<file path="src/rtl/block_slider.sv">
// Moving-block producer: bounces a unit-aligned block, evaluates the player's stop
// against the stored block, and sequences level progression, win and game-over.
module block_slider #(
  parameter int UNIT_LOG2 = 4,
  parameter int COLS      = 20,
  parameter int INIT_SIZE = 4,
  parameter int SPEED_DIV = 2500000,
  parameter int MAX_LEVEL = 12
) (
  input  logic       clk,
  input  logic       resetn,
  input  logic       go,
  input  logic [8:0] prev_block_start,
  input  logic [8:0] prev_block_end,
  input  logic [3:0] prev_block_size,
  output logic [8:0] curr_block_start,
  output logic [8:0] curr_block_end,
  output logic [3:0] curr_block_size,
  output logic       stop_true,
  output logic       intersect_true,
  output logic [3:0] level,
  output logic       game_over,
  output logic       win
);

  localparam int TW = $clog2(SPEED_DIV);
  localparam logic [TW-1:0] TICK_MAX = TW'(SPEED_DIV - 1);
  localparam logic [6:0]    COLS7    = 7'(COLS);

  typedef enum logic [2:0] {S_LOAD, S_MOVE, S_EVAL, S_COMMIT, S_OVER} state_t;

  state_t        state_q, state_d;
  logic [6:0]    pos_q, pos_d, os_q, os_d;
  logic [3:0]    size_q, size_d, next_size_q, next_size_d, ovl_q, ovl_d;
  logic [3:0]    level_q, level_d, csize_q, csize_d;
  logic [TW-1:0] tick_q, tick_d;
  logic          dir_q, dir_d, go_q, hit_q, hit_d;
  logic [8:0]    start_q, start_d, end_q, end_d;
  logic          stop_q, stop_d, isect_q, isect_d, over_q, over_d, win_q, win_d;

  // The tracker's right edge is implied by start and size, so only those are used.
  logic unused_prev_end;
  assign unused_prev_end = ^prev_block_end;

  function automatic logic [8:0] px(input logic [6:0] u);
    px = 9'({9'b0, u} << UNIT_LOG2);
  endfunction

  logic       go_edge;
  logic [6:0] size7, p7, pe7, ce7, ov_s, ov_e;
  assign go_edge = go && !go_q;
  assign size7   = 7'(size_q);
  assign p7      = 7'(prev_block_start >> UNIT_LOG2);
  assign pe7     = p7 + 7'(prev_block_size) - 7'd1;
  assign ce7     = pos_q + size7 - 7'd1;

  always_comb begin
    ov_s = pos_q;
    ov_e = ce7;
    if (prev_block_size != 4'd0) begin
      ov_s = (pos_q > p7) ? pos_q : p7;
      ov_e = (ce7 < pe7) ? ce7 : pe7;
    end
  end

  always_comb begin
    state_d     = state_q;
    pos_d       = pos_q;
    size_d      = size_q;
    dir_d       = dir_q;
    tick_d      = tick_q;
    next_size_d = next_size_q;
    os_d        = os_q;
    ovl_d       = ovl_q;
    hit_d       = hit_q;
    level_d     = level_q;
    start_d     = start_q;
    end_d       = end_q;
    csize_d     = csize_q;
    stop_d      = 1'b0;
    isect_d     = 1'b0;
    over_d      = over_q;
    win_d       = win_q;
    case (state_q)
      S_LOAD: begin
        pos_d   = '0;
        dir_d   = 1'b1;
        tick_d  = '0;
        size_d  = next_size_q;
        start_d = '0;
        end_d   = px(7'(next_size_q)) - 9'd1;
        csize_d = next_size_q;
        state_d = S_MOVE;
      end
      S_MOVE: begin
        if (go_edge) begin
          state_d = S_EVAL;
        end else if (tick_q == TICK_MAX) begin
          tick_d = '0;
          // A full-width block has nowhere to go and stays parked at the left edge.
          if (size7 != COLS7) begin
            if (dir_q) begin
              if (pos_q + size7 < COLS7) pos_d = pos_q + 7'd1;
              else begin dir_d = 1'b0; pos_d = pos_q - 7'd1; end
            end else begin
              if (pos_q != 7'd0) pos_d = pos_q - 7'd1;
              else begin dir_d = 1'b1; pos_d = pos_q + 7'd1; end
            end
          end
          start_d = px(pos_d);
          end_d   = px(pos_d + size7) - 9'd1;
        end else begin
          tick_d = tick_q + TW'(1);
        end
      end
      S_EVAL: begin
        os_d    = ov_s;
        ovl_d   = 4'(ov_e - ov_s + 7'd1);
        hit_d   = (ov_s <= ov_e);
        state_d = S_COMMIT;
      end
      S_COMMIT: begin
        stop_d  = 1'b1;
        isect_d = hit_q;
        if (hit_q) begin
          start_d     = px(os_q);
          end_d       = px(os_q + 7'(ovl_q)) - 9'd1;
          csize_d     = ovl_q;
          next_size_d = ovl_q;
          level_d     = level_q + 4'd1;
          if (level_q + 4'd1 == 4'(MAX_LEVEL)) begin
            win_d   = 1'b1;
            over_d  = 1'b1;
            state_d = S_OVER;
          end else begin
            state_d = S_LOAD;
          end
        end else begin
          over_d  = 1'b1;
          state_d = S_OVER;
        end
      end
      S_OVER:  state_d = S_OVER;
      default: state_d = S_LOAD;
    endcase
  end

  always_ff @(posedge clk) begin
    if (!resetn) begin
      state_q     <= S_LOAD;
      pos_q       <= '0;
      size_q      <= '0;
      dir_q       <= 1'b1;
      tick_q      <= '0;
      next_size_q <= 4'(INIT_SIZE);
      go_q        <= 1'b0;
      os_q        <= '0;
      ovl_q       <= '0;
      hit_q       <= 1'b0;
      level_q     <= '0;
      start_q     <= '0;
      end_q       <= '0;
      csize_q     <= '0;
      stop_q      <= 1'b0;
      isect_q     <= 1'b0;
      over_q      <= 1'b0;
      win_q       <= 1'b0;
    end else begin
      state_q     <= state_d;
      pos_q       <= pos_d;
      size_q      <= size_d;
      dir_q       <= dir_d;
      tick_q      <= tick_d;
      next_size_q <= next_size_d;
      go_q        <= go;
      os_q        <= os_d;
      ovl_q       <= ovl_d;
      hit_q       <= hit_d;
      level_q     <= level_d;
      start_q     <= start_d;
      end_q       <= end_d;
      csize_q     <= csize_d;
      stop_q      <= stop_d;
      isect_q     <= isect_d;
      over_q      <= over_d;
      win_q       <= win_d;
    end
  end

  assign curr_block_start = start_q;
  assign curr_block_end   = end_q;
  assign curr_block_size  = csize_q;
  assign stop_true        = stop_q;
  assign intersect_true   = isect_q;
  assign level            = level_q;
  assign game_over        = over_q;
  assign win              = win_q;

endmodule

</file>
<file path="config.mk">
export PLATFORM = ihp-sg13g2
export DESIGN_NAME = block_slider
export DESIGN_NICKNAME = d
export VERILOG_FILES = /design/src/rtl/block_slider.sv
export SDC_FILE = /design/constraint.sdc
export NUM_CORES = 1
export LEC_CHECK = 0
export BUFFER_PORTS_ARGS = -buffer_cell sg13g2_buf_2
export CAP_MARGIN = 10
export CORE_MARGIN = 22
export CORE_UTILIZATION = 38
export CTS_CLUSTER_DIAMETER = 40
export DETAILED_ROUTE_END_ITERATION = 10
export PLACE_DENSITY_LB_ADDON = 0.05
export RECOVER_POWER = 50
export REMOVE_ABC_BUFFERS = 1
export SYNTH_ARGS = -nofsm -noshare
export SYNTH_HDL_FRONTEND = slang
export SYNTH_SLANG_ARGS = --single-unit
</file>
<file path="constraint.sdc">
create_clock -name clk -period 2.9 [get_ports clk]
set_input_delay 0 -clock clk [delete_from_list [all_inputs] [get_ports clk]]
set_output_delay 0 -clock clk [all_outputs]
set_load 0.02 [all_outputs]
</file>
<file path="ihp-sg13g2_excerpts/config.mk">
# Excerpt of ihp-sg13g2/config.mk
# The design's config.mk overrides what is set with ?=.
export DONT_USE_CELLS += \
sg13g2_lgcp_1 \
sg13g2_sighold \
sg13g2_slgcp_1 \
sg13g2_dfrbp_2
export IO_PLACER_V ?= Metal2
export IO_PLACER_H ?= Metal3
export MIN_ROUTING_LAYER    ?= Metal2
export MAX_ROUTING_LAYER    ?= Metal5
</file>
<file path="ihp-sg13g2_excerpts/tech.lef">
# Excerpt of ihp-sg13g2/lef/sg13g2_tech.lef
LAYER Metal1
  TYPE ROUTING ;
  DIRECTION HORIZONTAL ;
  PITCH 0.42 ;
  WIDTH 0.16 ;
END Metal1
LAYER Metal2
  TYPE ROUTING ;
  DIRECTION VERTICAL ;
  PITCH 0.48 ;
  WIDTH 0.20 ;
END Metal2
LAYER Metal3
  TYPE ROUTING ;
  DIRECTION HORIZONTAL ;
  PITCH 0.42 ;
  WIDTH 0.20 ;
END Metal3
LAYER Metal4
  TYPE ROUTING ;
  DIRECTION VERTICAL ;
  PITCH 0.48 ;
  WIDTH 0.20 ;
END Metal4
LAYER Metal5
  TYPE ROUTING ;
  DIRECTION HORIZONTAL ;
  PITCH 0.42 ;
  WIDTH 0.20 ;
END Metal5
# Excerpt of ihp-sg13g2/lef/sg13g2_stdcell.lef
SITE CoreSite
  CLASS CORE ;
  SIZE 0.48 BY 3.78 ;
END CoreSite
</file>
<file path="ihp-sg13g2_excerpts/setRC.tcl">
# Excerpt of ihp-sg13g2/setRC.tcl
# Resistance in kohm and capacitance in pF, per um of wire. Final timing uses extracted values instead.
set_layer_rc -layer Metal2 -resistance 2.53519E-03 -capacitance 1.69121E-04
set_layer_rc -layer Metal3 -resistance 1.54329E-03 -capacitance 1.82832E-04
set_layer_rc -layer Metal4 -resistance 6.31424E-04 -capacitance 1.66454E-04
set_layer_rc -layer Metal5 -resistance 6.84051E-04 -capacitance 8.57431E-05
set_wire_rc -signal -resistance 2.07259E-03 -capacitance 1.73072E-04
set_wire_rc -clock -resistance 2.48603E-03 -capacitance 1.44812E-04
</file>
<file path="ihp-sg13g2_excerpts/cells.lib">
/* Excerpt of the cell library that the flow read, with its values unchanged. Cells: for some kinds
   of gate, the type with the most instances after synthesis (run 1). Some cells of the worst setup
   path after layout (run 1) are included. Delay tables are given for some arcs of that path. Other
   cells, attributes and tables are omitted. */
/* ihp-sg13g2/lib/sg13g2_stdcell_typ_1p20V_25C.lib */
library (sg13g2_stdcell_typ_1p20V_25C) {
  delay_model : table_lookup;
  capacitive_load_unit (1,pf);
  leakage_power_unit : "1pW";
  time_unit : "1ns";
  voltage_unit : "1V";
  nom_temperature : 25;
  nom_voltage : 1.2;
  operating_conditions (sg13g2_stdcell_typ_1p20V_25C) {
    process : 1;
    temperature : 25;
    voltage : 1.2;
  }
  lu_table_template (TIMING_DELAY_7x7ds1) {
    variable_1 : input_net_transition;
    variable_2 : total_output_net_capacitance;
  }
  cell (sg13g2_a21oi_1) {
    area : 9.072;
    pin (Y) {
      direction : "output";
      function : "!((A1*A2)+B1)";
      timing () {
        related_pin : "A2";
        timing_sense : negative_unate;
        timing_type : combinational;
        cell_fall (TIMING_DELAY_7x7ds1) {
          index_1 ("0.0186, 0.0966, 0.174, 0.3294, 0.6408, 1.263, 2.5074");
          index_2 ("0.001, 0.0234, 0.039, 0.0648, 0.108, 0.18, 0.3");
          values ( \
            "0.0437264, 0.138243, 0.202253, 0.307777, 0.484323, 0.777835, 1.26719", \
            "0.0725252, 0.175583, 0.240124, 0.345771, 0.522307, 0.816419, 1.30523", \
            "0.0914559, 0.207923, 0.275062, 0.381905, 0.558629, 0.85247, 1.34211", \
            "0.117786, 0.261257, 0.336195, 0.449849, 0.629933, 0.924408, 1.41415", \
            "0.153592, 0.344823, 0.436272, 0.566693, 0.762833, 1.06775, 1.55973", \
            "0.200996, 0.46861, 0.587389, 0.752247, 0.983912, 1.32493, 1.84301", \
            "0.265774, 0.637842, 0.805929, 1.027, 1.32473, 1.73945, 2.33171" \
          );
        }
      }
    }
    pin (A1) {
      direction : "input";
      capacitance : 0.00301392;
    }
    pin (A2) {
      direction : "input";
      capacitance : 0.00304949;
    }
    pin (B1) {
      direction : "input";
      capacitance : 0.00287829;
    }
  }
  cell (sg13g2_buf_1) {
    area : 7.2576;
    cell_leakage_power : 110.317;
    pin (X) {
      direction : "output";
      function : "A";
    }
    pin (A) {
      direction : "input";
      capacitance : 0.00226339;
    }
  }
  cell (sg13g2_buf_4) {
    area : 14.5152;
    pin (X) {
      direction : "output";
      function : "A";
      timing () {
        related_pin : "A";
        timing_sense : positive_unate;
        timing_type : combinational;
        cell_rise (TIMING_DELAY_7x7ds1) {
          index_1 ("0.0186, 0.0966, 0.174, 0.3294, 0.6408, 1.263, 2.5074");
          index_2 ("0.001, 0.0936, 0.156, 0.2592, 0.432, 0.72, 1.2");
          values ( \
            "0.0708627, 0.146472, 0.190494, 0.262318, 0.382614, 0.582578, 0.915767", \
            "0.112562, 0.189354, 0.233147, 0.305124, 0.425221, 0.625319, 0.958699", \
            "0.142069, 0.221334, 0.264958, 0.336668, 0.456993, 0.657009, 0.989728", \
            "0.186016, 0.270647, 0.313167, 0.384914, 0.504516, 0.704125, 1.03711", \
            "0.250398, 0.343617, 0.387176, 0.458528, 0.576566, 0.774763, 1.10751", \
            "0.343592, 0.452729, 0.497676, 0.567669, 0.685707, 0.882699, 1.21466", \
            "0.476174, 0.609273, 0.659483, 0.731131, 0.84833, 1.04444, 1.3752" \
          );
        }
      }
    }
    pin (A) {
      direction : "input";
      capacitance : 0.00370215;
    }
  }
  cell (sg13g2_dfrbpq_1) {
    area : 48.9888;
    cell_leakage_power : 510.516;
    pin (Q) {
      direction : "output";
      function : "IQ";
    }
    pin (CLK) {
      direction : "input";
      capacitance : 0.00276968;
    }
    pin (D) {
      direction : "input";
      capacitance : 0.00141962;
    }
    pin (RESET_B) {
      direction : "input";
      capacitance : 0.00508666;
    }
    ff (IQ,IQN) {
      clear : "RESET_B'";
      clocked_on : "CLK";
      next_state : "D";
    }
  }
  cell (sg13g2_nand2_1) {
    area : 7.2576;
    cell_leakage_power : 81.2456;
    pin (Y) {
      direction : "output";
      function : "!(A*B)";
    }
    pin (A) {
      direction : "input";
      capacitance : 0.00288593;
    }
    pin (B) {
      direction : "input";
      capacitance : 0.00297812;
    }
  }
  cell (sg13g2_nor2_1) {
    area : 7.2576;
    cell_leakage_power : 82.9235;
    pin (Y) {
      direction : "output";
      function : "!(A+B)";
    }
    pin (A) {
      direction : "input";
      capacitance : 0.00304068;
    }
    pin (B) {
      direction : "input";
      capacitance : 0.00291906;
    }
  }
  cell (sg13g2_o21ai_1) {
    area : 9.072;
    cell_leakage_power : 126.64;
    pin (Y) {
      direction : "output";
      function : "!((A1+A2)*B1)";
    }
    pin (A1) {
      direction : "input";
      capacitance : 0.00337155;
    }
    pin (A2) {
      direction : "input";
      capacitance : 0.0033406;
    }
    pin (B1) {
      direction : "input";
      capacitance : 0.00320963;
    }
  }
}
</file>
=== Word-level counts from Yosys, hierarchy flattened ===
Index checks and enable logic that the tools add are counted.

* Bits of input ports: 25
* Bits in registers: 82
* Output and inout port bits: 30
* Word-level logic and storage cells: 103

* Magnitude comparators: 4
* Mux-type cells: 39
* Reductions and logical operators: 16
* Equal/unequal tests: 11
* Add/sub/neg operators: 15

{| class="wikitable"
|+ Operators with widths
! cell !! count
|-
| $mux W7 || 12
|-
| $mux W9 || 6
|-
| $pmux W9 S3 || 2
|-
| $mux W22 || 2
|-
| $pmux W22 S2 || 1
|-
| $add A22 B1 Y22 const B || 1
|-
| $eq A22 B22 Y1 const B || 1
|-
| $sub A9 B1 Y9 const B || 2
|-
| $pmux W3 S5 || 1
|-
| $pmux W7 S2 || 1
|-
| $sub A7 B1 Y7 const B || 2
|-
| $add A5 B4 Y5 || 2
|-
| $reduce_and A2 Y1 || 5
|-
| $mux W3 || 3
|-
| $sub A8 B1 Y9 const B || 1
|-
| $add A4 B1 Y4 const B || 2
|-
| $mux W1 || 8
|-
| $ne A2 B2 Y1 const B || 4
|-
| $pmux W4 S2 || 1
|-
| $add A7 B1 Y7 const B || 1
|-
| $add A7 B4 Y7 || 1
|-
| $gt A7 B5 Y1 || 1
|-
| $le A7 B7 Y1 || 1
|-
| $lt A7 B5 Y1 const B || 1
|-
| 20 further kinds || 23
|}

=== Logic depth before layout (Yosys ltp) ===
Gate-level depths: netlist (run 1).

* Depth in word-level cells: 12
* Depth in mapped cells: 18
* Mapped depth without buffers: 13

=== Least setup slack after synthesis (run 1) ===
No wires, ideal clock.

* Kind: reg-to-reg
* Start point: reg pos_q[0]
* End point: reg end_q[8] (netlist: curr_block_end[8])
* Clock period less this slack: 2.331 ns
* Slack: 0.569 ns
* Data required time: 2.778 ns
* Arrival: 2.209 ns
* Cell stages (with the launch flop): 17
* Buffers on the path: 3
* Setup time: 0.122 ns
* Path through: dfrbpq_1 > buf_16 > a22oi_1 > o21ai_1 > buf_8 > a221oi_1 > o21ai_1 > a221oi_1 > buf_2 > mux2_2 > nand2_1 > xnor2_1 > mux2_2 > and3_1 > nor4_2 > xnor2_1 > o21ai_1

* Longest elaborated chain between the ends: 12
* Elaborated cells between the ends (all ways): 16
* Those cells by class: add/sub (5); order compare (1); mux (9); reduce/logical (1)

{| class="wikitable"
|+ Ends and longest elaborated chain
! what !! RTL line !! text
|-
| start: declaration || 33 || <nowiki>logic [6:0] pos_q, pos_d, os_q, os_d;</nowiki>
|-
| start signal: assignment || 170 || <nowiki>pos_q <= pos_d;</nowiki>
|-
| $add A7 B4 Y7 || 103 || <nowiki>if (pos_q + size7 < COLS7) pos_d = pos_q + 7'd1;</nowiki>
|-
| $lt A7 B5 Y1 || 103 ||
|-
| $mux W7 || 103 ||
|-
| $mux W7 (*) || 102 || <nowiki>if (dir_q) begin</nowiki>
|-
| $mux W7 (*) || 98 || <nowiki>end else if (tick_q == TICK_MAX) begin</nowiki>
|-
| $mux W7 (*) || 96 || <nowiki>if (go_edge) begin</nowiki>
|-
| $mux W7 (*) || 84 || <nowiki>case (state_q)</nowiki>
|-
| $add A5 B4 Y5 (*) || 111 || <nowiki>end_d = px(pos_d + size7) - 9'd1;</nowiki>
|-
| $sub A9 B1 Y9 (*) || 111 ||
|-
| $mux W9 (*) || 98 ||
|-
| $mux W9 (*) || 96 ||
|-
| $pmux W9 S3 (*) || 84 ||
|-
| end signal: assignment || 181 || <nowiki>end_q <= end_d;</nowiki>
|-
| end: declaration || 38 || <nowiki>logic [8:0] start_q, start_d, end_q, end_d;</nowiki>
|}

Mark *: on every way between the ends. The rest lies on a longest branch, timed or not. The select of a mux whose other input is x is not followed.
A chain may end at the register's enable or synchronous reset.

=== Final worst setup path (run 1) ===
* Start point: reg pos_q[0]
* End point: reg ovl_q[3]

* Longest elaborated chain between the ends: 7
* Elaborated cells between the ends (all ways): 10
* Those cells by class: add/sub (4); order compare (2); mux (4)

{| class="wikitable"
|+ Ends and longest elaborated chain
! what !! RTL line !! text
|-
| $add A7 B4 Y7 || 55 || <nowiki>assign ce7 = pos_q + size7 - 7'd1;</nowiki>
|-
| $sub A7 B1 Y7 || 55 ||
|-
| $lt A7 B7 Y1 || 62 || <nowiki>ov_e = (ce7 < pe7) ? ce7 : pe7;</nowiki>
|-
| $mux W7 || 62 ||
|-
| $mux W7 || 60 || <nowiki>if (prev_block_size != 4'd0) begin</nowiki>
|-
| $sub A4 B4 Y4 (*) || 118 || <nowiki>ovl_d = 4'(ov_e - ov_s + 7'd1);</nowiki>
|-
| $add A4 B1 Y4 (*) || 118 ||
|-
| end signal: assignment || 177 || <nowiki>ovl_q <= ovl_d;</nowiki>
|-
| end: declaration || 34 || <nowiki>logic [3:0] size_q, size_d, next_size_q, next_size_d, ovl_q, ovl_d;</nowiki>
|}

Mark *: on every way between the ends. The rest lies on a longest branch, timed or not.

=== Cells and area after synthesis (run 1), for the excerpt's cell types ===
{| class="wikitable"
|+ Instances and area
! cell !! count !! total area (µm²)
|-
| nor2_1 || 112 || 812.9
|-
| nand2_1 || 81 || 587.9
|-
| dfrbpq_1 || 75 || 3674.2
|-
| o21ai_1 || 75 || 680.4
|-
| buf_1 || 69 || 500.8
|-
| a21oi_1 || 58 || 526.2
|-
| buf_4 || 2 || 29.0
|-
| other types (28) || 386 || 4389.9
|-
| total || 858 || 11201.1
|}

=== Worst setup path after layout (run 1), arc by arc ===
Extracted parasitics: loads include the wires, and delays are computed at the effective capacitance, not at the whole load.

* Kind: reg-to-reg
* Clock arrival at the launching flip-flop: 0.2910 ns

{| class="wikitable"
|+ Arc by arc
! cell !! pins !! transitions !! wire delay to the input (ns) !! input transition (ns) !! output load (pF) !! arc delay (ns) !! output arrival (ns)
|-
| dfrbpq_1 || CLK->Q || rise->rise || 0.0000 || 0.0289 || 0.0403 || 0.2729 || 0.5640
|-
| a22oi_1 || A2->Y || rise->fall || 0.0007 || 0.1686 || 0.0166 || 0.1767 || 0.7414
|-
| o21ai_1 || A2->Y || fall->rise || 0.0001 || 0.1355 || 0.0178 || 0.2264 || 0.9679
|-
| buf_1 || A->X || rise->rise || 0.0001 || 0.2114 || 0.0324 || 0.2034 || 1.1715
|-
| a21oi_1 || A2->Y || rise->fall || 0.0006 || 0.1386 || 0.0139 || 0.1461 || 1.3181
|-
| o21ai_1 || A2->Y || fall->rise || 0.0002 || 0.1179 || 0.0092 || 0.1546 || 1.4730
|-
| a22oi_1 || A1->Y || rise->fall || 0.0001 || 0.1315 || 0.0147 || 0.1543 || 1.6273
|-
| a21oi_1 || A2->Y || fall->rise || 0.0002 || 0.1204 || 0.0097 || 0.1425 || 1.7700
|-
| nor3_1 || B->Y || rise->fall || 0.0001 || 0.1174 || 0.0041 || 0.0700 || 1.8401
|-
| a22oi_1 || B2->Y || fall->rise || 0.0000 || 0.0434 || 0.0137 || 0.1340 || 1.9741
|-
| buf_4 || A->X || rise->rise || 0.0002 || 0.1522 || 0.0509 || 0.1756 || 2.1500
|-
| mux2_1 || S->X || rise->fall || 0.0008 || 0.0690 || 0.0147 || 0.2004 || 2.3512
|-
| xnor2_1 || B->Y || fall->fall || 0.0002 || 0.0702 || 0.0132 || 0.1438 || 2.4952
|-
| or4_1 || A->X || fall->fall || 0.0002 || 0.1060 || 0.0041 || 0.2270 || 2.7223
|-
| mux2_1 || A1->X || fall->fall || 0.0000 || 0.0462 || 0.0056 || 0.1237 || 2.8460
|-
| nand3b_1 || C->Y || fall->rise || 0.0001 || 0.0420 || 0.0018 || 0.0433 || 2.8894
|}

* Arrival: 2.8894 ns
* Data required time: 3.0881 ns
* Slack: 0.1988 ns

==> results.py, run 1 <==
metrics = {
    "outcome": {
        "status": "finished, violations left",
        "violations": "fanout limit",
    },
    "setup_path": {
        "cp.required_ps": 3090,
        "cp-start-kind": "flop",
        "worstReg2RegStart": "pos_q[0]",
        "reg2reg_to": "ovl_q[3]",
        "r2r_slack_ps": 200,
        "path_class": "reg2reg",
        "worstRegToRegCells": 15,
        "endpoint_kind": "flop",
        "cp.arrival_ps": 2890,
        "worstPathMaxFanout": 8,
    },
    "synth": {
        "synth_ff_type": "dfrbpq_1",
        "ys_seq_elements": 75,
        "syn_area_mm2": 0.01120,
        "seq_area_frac_synth_pct": 32.80,
        "yosysWarnings": 1,
        "synth_cells": 858,
        "ys_types": 35,
        "synth_area_per_cell_um2": 13.06,
    },
    "timing": {
        "setup_tns_ps": 0,
        "final-hold-violation-count": 0,
        "fin_skew_ps": 17.29,
        "setup_viol": 0,
        "finalCritPeriodShare_pct": 93.15,
        "slew_headroom_pct": 79.07,
        "drv_slew": 0,
        "period_minus_slack_ps": 2701,
        "tightest_slew_ps": 524.9,
        "fin_ws_ps": 198.7,
        "clock.fmax_mhz": 370.2,
        "drv_fanout": 1,
    },
    "routing": {
        "wirelength_um": 23920,
        "first_iter_violations": 280,
        "drtPass1Iterations": 5,
        "drc": 0,
        "wl_per_cell_um": 24.26,
        "num_vias": 6084,
        "viasPerCell": 6.170,
        "ant_nets": 0,
    },
    "min_path": {
        "worstHoldStart": "prev_block_start[4]",
        "whs_path_depth": 4,
        "hold_path.class": "in2reg",
        "holdPathEnd": "os_q[0]",
    },
    "job": {
        "cap_violations": 0,
    },
    "placement": {
        "dp_hpwl_um": 19360,
        "dpl_cell_area_mm2": 0.01184,
        "dp_cells": 951,
        "gp_congestion": 0.4874,
        "io_buffer_count": 37,
        "dpl_worst_slack_ps": 119.2,
    },
    "global_routing": {
        "grt_pass1_wl_um": 37730,
        "grt_pass1_vias": 6006,
        "grt_max_degree": 17,
        "antenna_found_initial": 0,
        "track_usage_pct": 7.022,
        "grt_overflow": 0,
    },
    "floorplanning": {
        "core_area_mm2": 0.02915,
        "num_rows": 45,
        "die_area_mm2": 0.04652,
        "die_h_um": 215.7,
        "initial_core_util_pct": 38.43,
        "die_x_um": 215.7,
        "ios": 55,
        "taps": 0,
    },
    "clock_tree": {
        "cts-root-buf": "buf_8",
        "cts.sinks": 75,
        "cts_tree": "built",
        "insertion_delay_ps": 310,
        "clk_path_buf_depth": 2,
        "htree_levels": 4,
        "clk_pin_slew_ps": 30,
        "cts_buffers": 17,
    },
    "power": {
        "powerDensity_mw_per_mm2": 244.7,
        "irDropWorstVdd_mv": 11.53,
        "p_leak_nw": 1068,
    },
    "final_layout": {
        "layout-drive-gt1-share_pct": 4.158,
        "final_common_cell": "nor2_1",
        "syn_to_final_growth_pct": 13.48,
        "most-common-layout-cells": "nor2_1, buf_1, nand2_1",
        "layout.nets": 1008,
        "diodes": 0,
        "instances_no_fill": 986,
        "final_area_mm2": 0.01271,
    },
}
[timing repair]
action | in CTS | in global routing
setup buffers | 0 | 10
setup endpoints to repair | 0 | 6
endpoints found under the hold margin | 5 | 0
hold buffers | 3 | 0
gates resized for setup | 0 | 3
[worst max-delay path, stage by stage (launching register included)]
cell and delay, ps:
dfrbpq_1 270, a22oi_1 180, o21ai_1 230, buf_1 200, a21oi_1 150, o21ai_1 150
a22oi_1 150, a21oi_1 140, nor3_1 70, a22oi_1 130, buf_4 180, mux2_1 200
xnor2_1 140, or4_1 230, mux2_1 120, nand3b_1 40
[registers in the layout, indices dropped and copies added, names as in the netlist]
signal,flops
size_q,4
os_q,5
tick_q,22
stop_true,1
win,1
game_over,1
next_size_q,4
curr_block_start,5
level,4
curr_block_size,4
curr_block_end,6
state_q,3
ovl_q,4
pos_q,7
go_q,1
dir_q,1
intersect_true,1
hit_q,1
[layer usage]
metal | routed length (µm) | GRT usage, %
Metal2 | 11960 | 16.77
Metal5 | 0 | 0
Metal3 | 11070 | 11.58
Metal4 | 883 | 0.3396
[worst max path at each step]
stage,from,to,cells after the start
global placement,size_q[2],curr_block_end[7],13
finish,pos_q[0],ovl_q[3],15
global route,size_q[1],ovl_q[3],17
detailed placement,size_q[1],ovl_q[3],16
CTS,size_q[1],ovl_q[2],16
floorplan,pos_q[0],ovl_q[3],13
[kinds of logic after synthesis]
logic type	after synthesis	synth area share [%]
AO/OA/AOI/OAI	190	17.13
buffers and inverters	121	8.196
flip-flops	75	32.80
other	2	0.1296
AND/OR/NAND/NOR	384	29.79
multiplexers	24	3.920
XOR/XNOR	62	8.034
[cell usage after synthesis (26+ instances only)]
library cell	instances	area share (%)
nand3_1	29	2.3
dfrbpq_1	75	33
nor2_1	112	7.3
and2_1	26	2.1
nand2b_1	28	2.3
xnor2_1	37	4.8
nand2_1	81	5.2
a22oi_1	26	2.5
buf_1	69	4.5
o21ai_1	75	6.1
nor3_1	31	2.5
a21oi_1	58	4.7
inv_1	36	1.7
[per-stage QoR]
step | utilization [%] | hold WS (ps) | power (mW)
after floorplan | - | 80.69 | 1.787
after global routing | 43.61 | 100.2 | 3.245
final | 43.61 | 97.96 | 3.111
after detailed placement | 40.63 | 160.4 | 1.923
after global placement | 40.63 | 157.6 | 1.916
after CTS | 43.47 | 79.00 | 3.131
[where the power goes]
part           switching (mW)  internal (mW)
combinational           0.276          0.169
clock                   0.359          0.831
sequential             0.0271           1.45
[final cells by class]
cell class              instances  area (µm²)
multi-input cells             660        6603
fillers                      1874       16440
flip-flops and latches         75        3674
inverters                      36       196.0
tie cells                      79       573.4
clock inverters                 5       27.22
repair buffers                114       889.1
clock buffers                  17       749.3
No activity file was read; power rests on OpenSTA's default activity.
==> inputs of run 2 (changes only) <==
--- a/config.mk
+++ b/config.mk
@@ -5,12 +5,14 @@
 export SDC_FILE = /design/constraint.sdc
 export NUM_CORES = 1
 export LEC_CHECK = 0
+export ABC_CLOCK_PERIOD_IN_PS = 2900
 export BUFFER_PORTS_ARGS = -buffer_cell sg13g2_buf_2
 export CAP_MARGIN = 10
 export CORE_MARGIN = 22
 export CORE_UTILIZATION = 38
 export CTS_CLUSTER_DIAMETER = 40
 export DETAILED_ROUTE_END_ITERATION = 10
+export MAX_ROUTING_LAYER = Metal4
 export PLACE_DENSITY_LB_ADDON = 0.05
 export RECOVER_POWER = 50
 export REMOVE_ABC_BUFFERS = 1
==> run 2 against run 1 <==
The run still ends with fanout limit unresolved. Fmax grew 1.2%. Critical path type unchanged. Largest power group unchanged. Setup slack better by 31 ps. Cell count unchanged. Count of clock-buffer cells in the layout unchanged.
==> results.py, run 2 (same netlist as run 1, synthesis figures left out) <==
metrics = {
    "setup_path": {
        "worstPathMaxFanout": 8,
        "worstRegToRegCells": 17,
        "cp-start-kind": "flop",
        "endpoint_kind": "flop",
        "cp.required_ps": 3090,
        "cp.arrival_ps": 2860,
        "path_class": "reg2reg",
    },
    "power": {
        "p_leak_nw": 1067,
        "irDropWorstVdd_mv": 11.57,
        "powerDensity_mw_per_mm2": 244.6,
    },
    "final_layout": {
        "final.fill_count": 1875,
        "largest_reg_flops": 22,
        "syn_to_final_growth_pct": 13.54,
        "final_common_cell": "nor2_1",
        "diodes": 0,
        "max_flop_register": "tick_q",
        "most-common-layout-cells": "nor2_1, buf_1, nand2_1",
        "layout.nets": 1008,
        "layout-drive-gt1-share_pct": 4.361,
    },
    "global_routing": {
        "antenna_found_initial": 0,
        "grtUsagemetal4_pct": 0.3008,
        "metal2_usage_pct": 16.83,
        "busiest_layer": "Metal2",
        "grt_overflow": 0,
        "grt_pass1_vias": 6038,
        "grt_max_degree": 17,
        "track_usage_pct": 9.730,
        "metal3_usage_pct": 11.53,
        "grt_pass1_wl_um": 37810,
    },
    "job": {
        "cap_violations": 0,
    },
    "outcome": {
        "status": "finished, violations left",
        "violations": "fanout limit",
    },
    "routing": {
        "wirelength_um": 23980,
        "first_iter_violations": 305,
        "num_vias": 6062,
        "viasPerCell": 6.148,
        "drtPass1Iterations": 5,
        "wl_per_cell_um": 24.32,
        "ant_nets": 0,
        "drc": 0,
    },
    "clock_tree": {
        "clk_path_buf_depth": 2,
        "cts_tree": "built",
        "insertion_delay_ps": 310,
        "cts.sinks": 75,
        "cts-root-buf": "buf_8",
        "clk_pin_slew_ps": 30,
        "cts_buffers": 17,
        "htree_levels": 4,
    },
    "timing": {
        "slew_headroom_pct": 79.51,
        "clock.fmax_mhz": 374.6,
        "setup_tns_ps": 0,
        "final-hold-violation-count": 0,
        "tightest_slew_ps": 513.7,
        "setup_viol": 0,
        "period_minus_slack_ps": 2670,
        "drv_slew": 0,
        "fin_skew_ps": 31.90,
        "fin_ws_ps": 230.2,
        "drv_fanout": 1,
        "finalCritPeriodShare_pct": 92.06,
    },
    "placement": {
        "io_buffer_count": 37,
        "dpl_worst_slack_ps": 119.2,
        "gp_congestion": 0.6025,
        "dp_hpwl_um": 19360,
    },
    "floorplanning": {
        "taps": 0,
        "die_area_mm2": 0.04652,
        "ios": 55,
        "die_x_um": 215.7,
        "num_rows": 45,
        "initial_core_util_pct": 38.43,
        "die_h_um": 215.7,
        "core_area_mm2": 0.02915,
    },
    "min_path": {
        "whs_path_depth": 4,
        "hold_path.class": "in2reg",
    },
}
## run 2: final timing paths
kind / startpoint / endpoint / slack, ps
max: size_q[1] / ovl_q[2] / 230
min: prev_block_start[4] / os_q[0] / 100
max reg2reg: size_q[1] / ovl_q[2] / 230
min reg2reg: curr_block_end[6] / curr_block_end[6] / 290
## run 2: stage by stage
step | hold slack, ps | std cells | power [mW] | area, µm² | utilization, %
4_1_cts | 79.00 | 976 | 3.131 | 12670 | 43.47
3_3_place_gp | 157.6 | 951 | 1.916 | 11840 | 40.63
2_1_floorplan | 80.69 | 850 | 1.787 | 11040 | -
3_5_place_dp | 160.4 | 951 | 1.923 | 11840 | 40.63
5_1_grt | 70.09 | 986 | 3.253 | 12720 | 43.64
6_report | 95.51 | 986 | 3.111 | 12720 | 43.64
## run 2: critical path, cell delays in order, from the launching register on
cell and delay (ps):
dfrbpq_1 270, buf_2 150, xor2_1 130, a221oi_1 260
a21oi_2 120, buf_1 110, o21ai_1 130, a22oi_1 150
a21oi_1 140, nor3_1 70, a22oi_1 120, buf_4 170
buf_1 140, mux2_1 210, xnor2_1 110, a21o_1 100
nand3_1 80, a21oi_1 90
## run 2: area by class of cell
cell class | instances | area [µm²] | share of cell area [%]
multi-input cells | 660 | 6610 | 51.97
flip-flops and latches | 75 | 3674 | 28.89
repair buffers | 114 | 889.1 | 6.990
clock buffers | 17 | 749.3 | 5.892
tie cells | 79 | 573.4 | 4.508
inverters | 36 | 196.0 | 1.541
clock inverters | 5 | 27.22 | 0.2140
## run 2: routing by layer
metal | vias to the layer above | share of wire, % | wire length (µm)
Metal3 | 121 | 46 | 11090
Metal2 | 2782 | 50 | 12090
Metal5 | - | 0 | 0
Metal1 | 3159 | - | -
Metal4 | 0 | 3.3 | 801
## run 2: power by group
group	internal [mW]	switching [mW]
logic	0.169	0.276
registers	1.45	0.0272
clock network	0.831	0.359
total	2.45	0.662
## run 2: what timing repair did
item / in CTS / in global routing
gates resized for setup: 0 / 5
setup buffers: 0 / 10
setup endpoints to repair: 0 / 6
hold endpoints to repair: 5 / 0
hold buffers: 3 / 0
==> inputs of run 3 (changes only) <==
--- a/config.mk
+++ b/config.mk
@@ -6,7 +6,7 @@
 export NUM_CORES = 1
 export LEC_CHECK = 0
 export ABC_CLOCK_PERIOD_IN_PS = 2900
-export BUFFER_PORTS_ARGS = -buffer_cell sg13g2_buf_2
+export BUFFER_PORTS_ARGS = -buffer_cell sg13g2_buf_1
 export CAP_MARGIN = 10
 export CORE_MARGIN = 22
 export CORE_UTILIZATION = 38
@@ -16,6 +16,7 @@
 export PLACE_DENSITY_LB_ADDON = 0.05
 export RECOVER_POWER = 50
 export REMOVE_ABC_BUFFERS = 1
+export SLEW_MARGIN = 20
 export SYNTH_ARGS = -nofsm -noshare
 export SYNTH_HDL_FRONTEND = slang
 export SYNTH_SLANG_ARGS = --single-unit
==> run 3 against run 2 <==
The run still ends with fanout limit unresolved. Sequential power about the same. Cell count up 0.20%. Total power down 0.33%. Setup slack about the same. Critical path depth down 1. Combinational power down 0.9%. Die area unchanged. Global-route usage down 0.097 points. Final area down 0.16%. Core utilization down 0.068 points. Critical path type unchanged. Critical endpoint is now ovl_q[3].
==> results.py, run 3 (same netlist as run 1, synthesis figures left out) <==
metrics = {
    "outcome": {
        "status": "finished, violations left",
        "violations": "fanout limit",
    },
    "setup_path": {
        "path_class": "reg2reg",
        "critPathMaxStageDelay_ps": 250,
        "slowest_stage": "dfrbpq_1",
        "worst-path-buf-inv": 3,
        "cp.arrival_ps": 2860,
        "cpLargestDelayFamily": "compound AO/OA/AOI/OAI gates",
        "crit_chain": "buf_2, xor2_1, a221oi_1, a21oi_2, mux2_1, a22oi_1, a21oi_1, nor3_1, a22oi_1, buf_1, a221oi_1, buf_2, and4_1, or4_1, mux2_1, nand3b_1",
        "endpoint_kind": "flop",
        "cp-start-kind": "flop",
        "cp.required_ps": 3090,
        "worstPathMaxFanout": 7,
    },
    "clock_tree": {
        "cts-root-buf": "buf_8",
        "clk_pin_slew_ps": 30,
        "insertion_delay_ps": 310,
        "htree_levels": 4,
        "clk_path_buf_depth": 2,
        "cts_tree": "built",
        "cts_buffers": 17,
        "cts.sinks": 75,
    },
    "final_layout": {
        "largest_reg_flops": 22,
        "diodes": 0,
        "most-common-layout-cells": "nor2_1, buf_1, nand2_1",
        "max_flop_register": "tick_q",
        "final_common_cell": "nor2_1",
        "layout.nets": 1010,
        "syn_to_final_growth_pct": 13.36,
        "layout-drive-gt1-share_pct": 3.138,
    },
    "global_routing": {
        "grt_pass1_wl_um": 37330,
        "track_usage_pct": 9.633,
        "grt_overflow": 0,
        "grt_pass1_vias": 5973,
        "antenna_found_initial": 0,
        "grt_max_degree": 17,
    },
    "timing": {
        "drv_slew": 0,
        "period_minus_slack_ps": 2670,
        "fin_skew_ps": 28.42,
        "tightest_slew_ps": 474.7,
        "clock.fmax_mhz": 374.6,
        "slew_headroom_pct": 81.07,
        "finalCritPeriodShare_pct": 92.06,
        "drv_fanout": 1,
        "setup_viol": 0,
        "final-hold-violation-count": 0,
        "setup_tns_ps": 0,
    },
    "floorplanning": {
        "die_x_um": 215.7,
        "die_h_um": 215.7,
        "die_area_mm2": 0.04652,
        "core_area_mm2": 0.02915,
        "num_rows": 45,
        "taps": 0,
        "initial_core_util_pct": 38.43,
        "ios": 55,
    },
    "placement": {
        "gp_congestion": 0.6041,
        "io_buffer_count": 37,
        "dp_hpwl_um": 19020,
    },
    "power": {
        "powerDensity_mw_per_mm2": 244.2,
        "p_leak_nw": 1073,
        "irDropWorstVdd_mv": 4.006,
        "finalPower_mw": 3.101,
    },
    "routing": {
        "drc": 0,
        "wl_per_cell_um": 23.83,
        "wirelength_um": 23540,
        "drtPass1Iterations": 4,
        "viasPerCell": 6.123,
        "ant_nets": 0,
        "first_iter_violations": 322,
        "num_vias": 6050,
    },
    "job": {
        "cap_violations": 0,
    },
    "min_path": {
        "hold_path.class": "in2reg",
    },
}
run 3: tightest hold or removal path: stages:
cell	delay, ps
buf_1	120
mux2_1	160
nor2_1	60
nor3_1	40
run 3: repair_timing:
action                                  4_1_cts  5_1_grt
endpoints found under the setup margin        0        6
hold buffers                                  2        0
setup buffers                                 0       11
gates resized for setup                       0        3
endpoints found under the hold margin         2        0
run 3: worst paths after layout:
check | from | to | slack (ps) | cells after the start
setup reg to reg | size_q[1] | ovl_q[3] | 230 | 16
hold reg to reg | curr_block_end[6] | curr_block_end[6] | 300 | 2
setup / recovery | size_q[1] | ovl_q[3] | 230 | 16
hold / removal | prev_block_start[4] | os_q[0] | 100 | 4
run 3: power by group:
group,internal (mW),switching [mW]
combinational,0.166,0.274
sequential,1.45,0.0258
clock,0.831,0.354
run 3: layout make-up:
type	instances	area (µm²)
fillers	1865	16450
multi-input cells	660	6603
flip-flops and latches	75	3674
repair buffers	116	876.4
clock buffers	17	749.3
tie cells	79	573.4
inverters	36	196.0
clock inverters	5	27.22
run 3: per-stage QoR:
step | cell area [µm²] | setup slack, ps | util (%) | hold WS, ps | instances
global route | 12700 | -7.768 | 43.57 | 66.44 | 988
detailed placement | 11790 | 160.5 | 40.46 | 164.5 | 953
global placement | 11790 | 243.9 | 40.46 | 160.6 | 953
CTS | 12600 | 147.3 | 43.24 | 113.0 | 977
finish | 12700 | 230.4 | 43.57 | 103.3 | 988
floorplan | 11040 | 170.4 | - | 80.69 | 850
run 3: layer usage:
| layer | global-route usage [%] | wire [µm] | share of wire, % | vias to the layer above |
|---|---|---|---|---|
| Metal5 | - | 0 | 0 | - |
| Metal1 | - | - | - | 3165 |
| Metal4 | 0.1067 | 727 | 3.1 | 0 |
| Metal3 | 11.52 | 11120 | 47 | 144 |
| Metal2 | 16.72 | 11700 | 50 | 2741 |
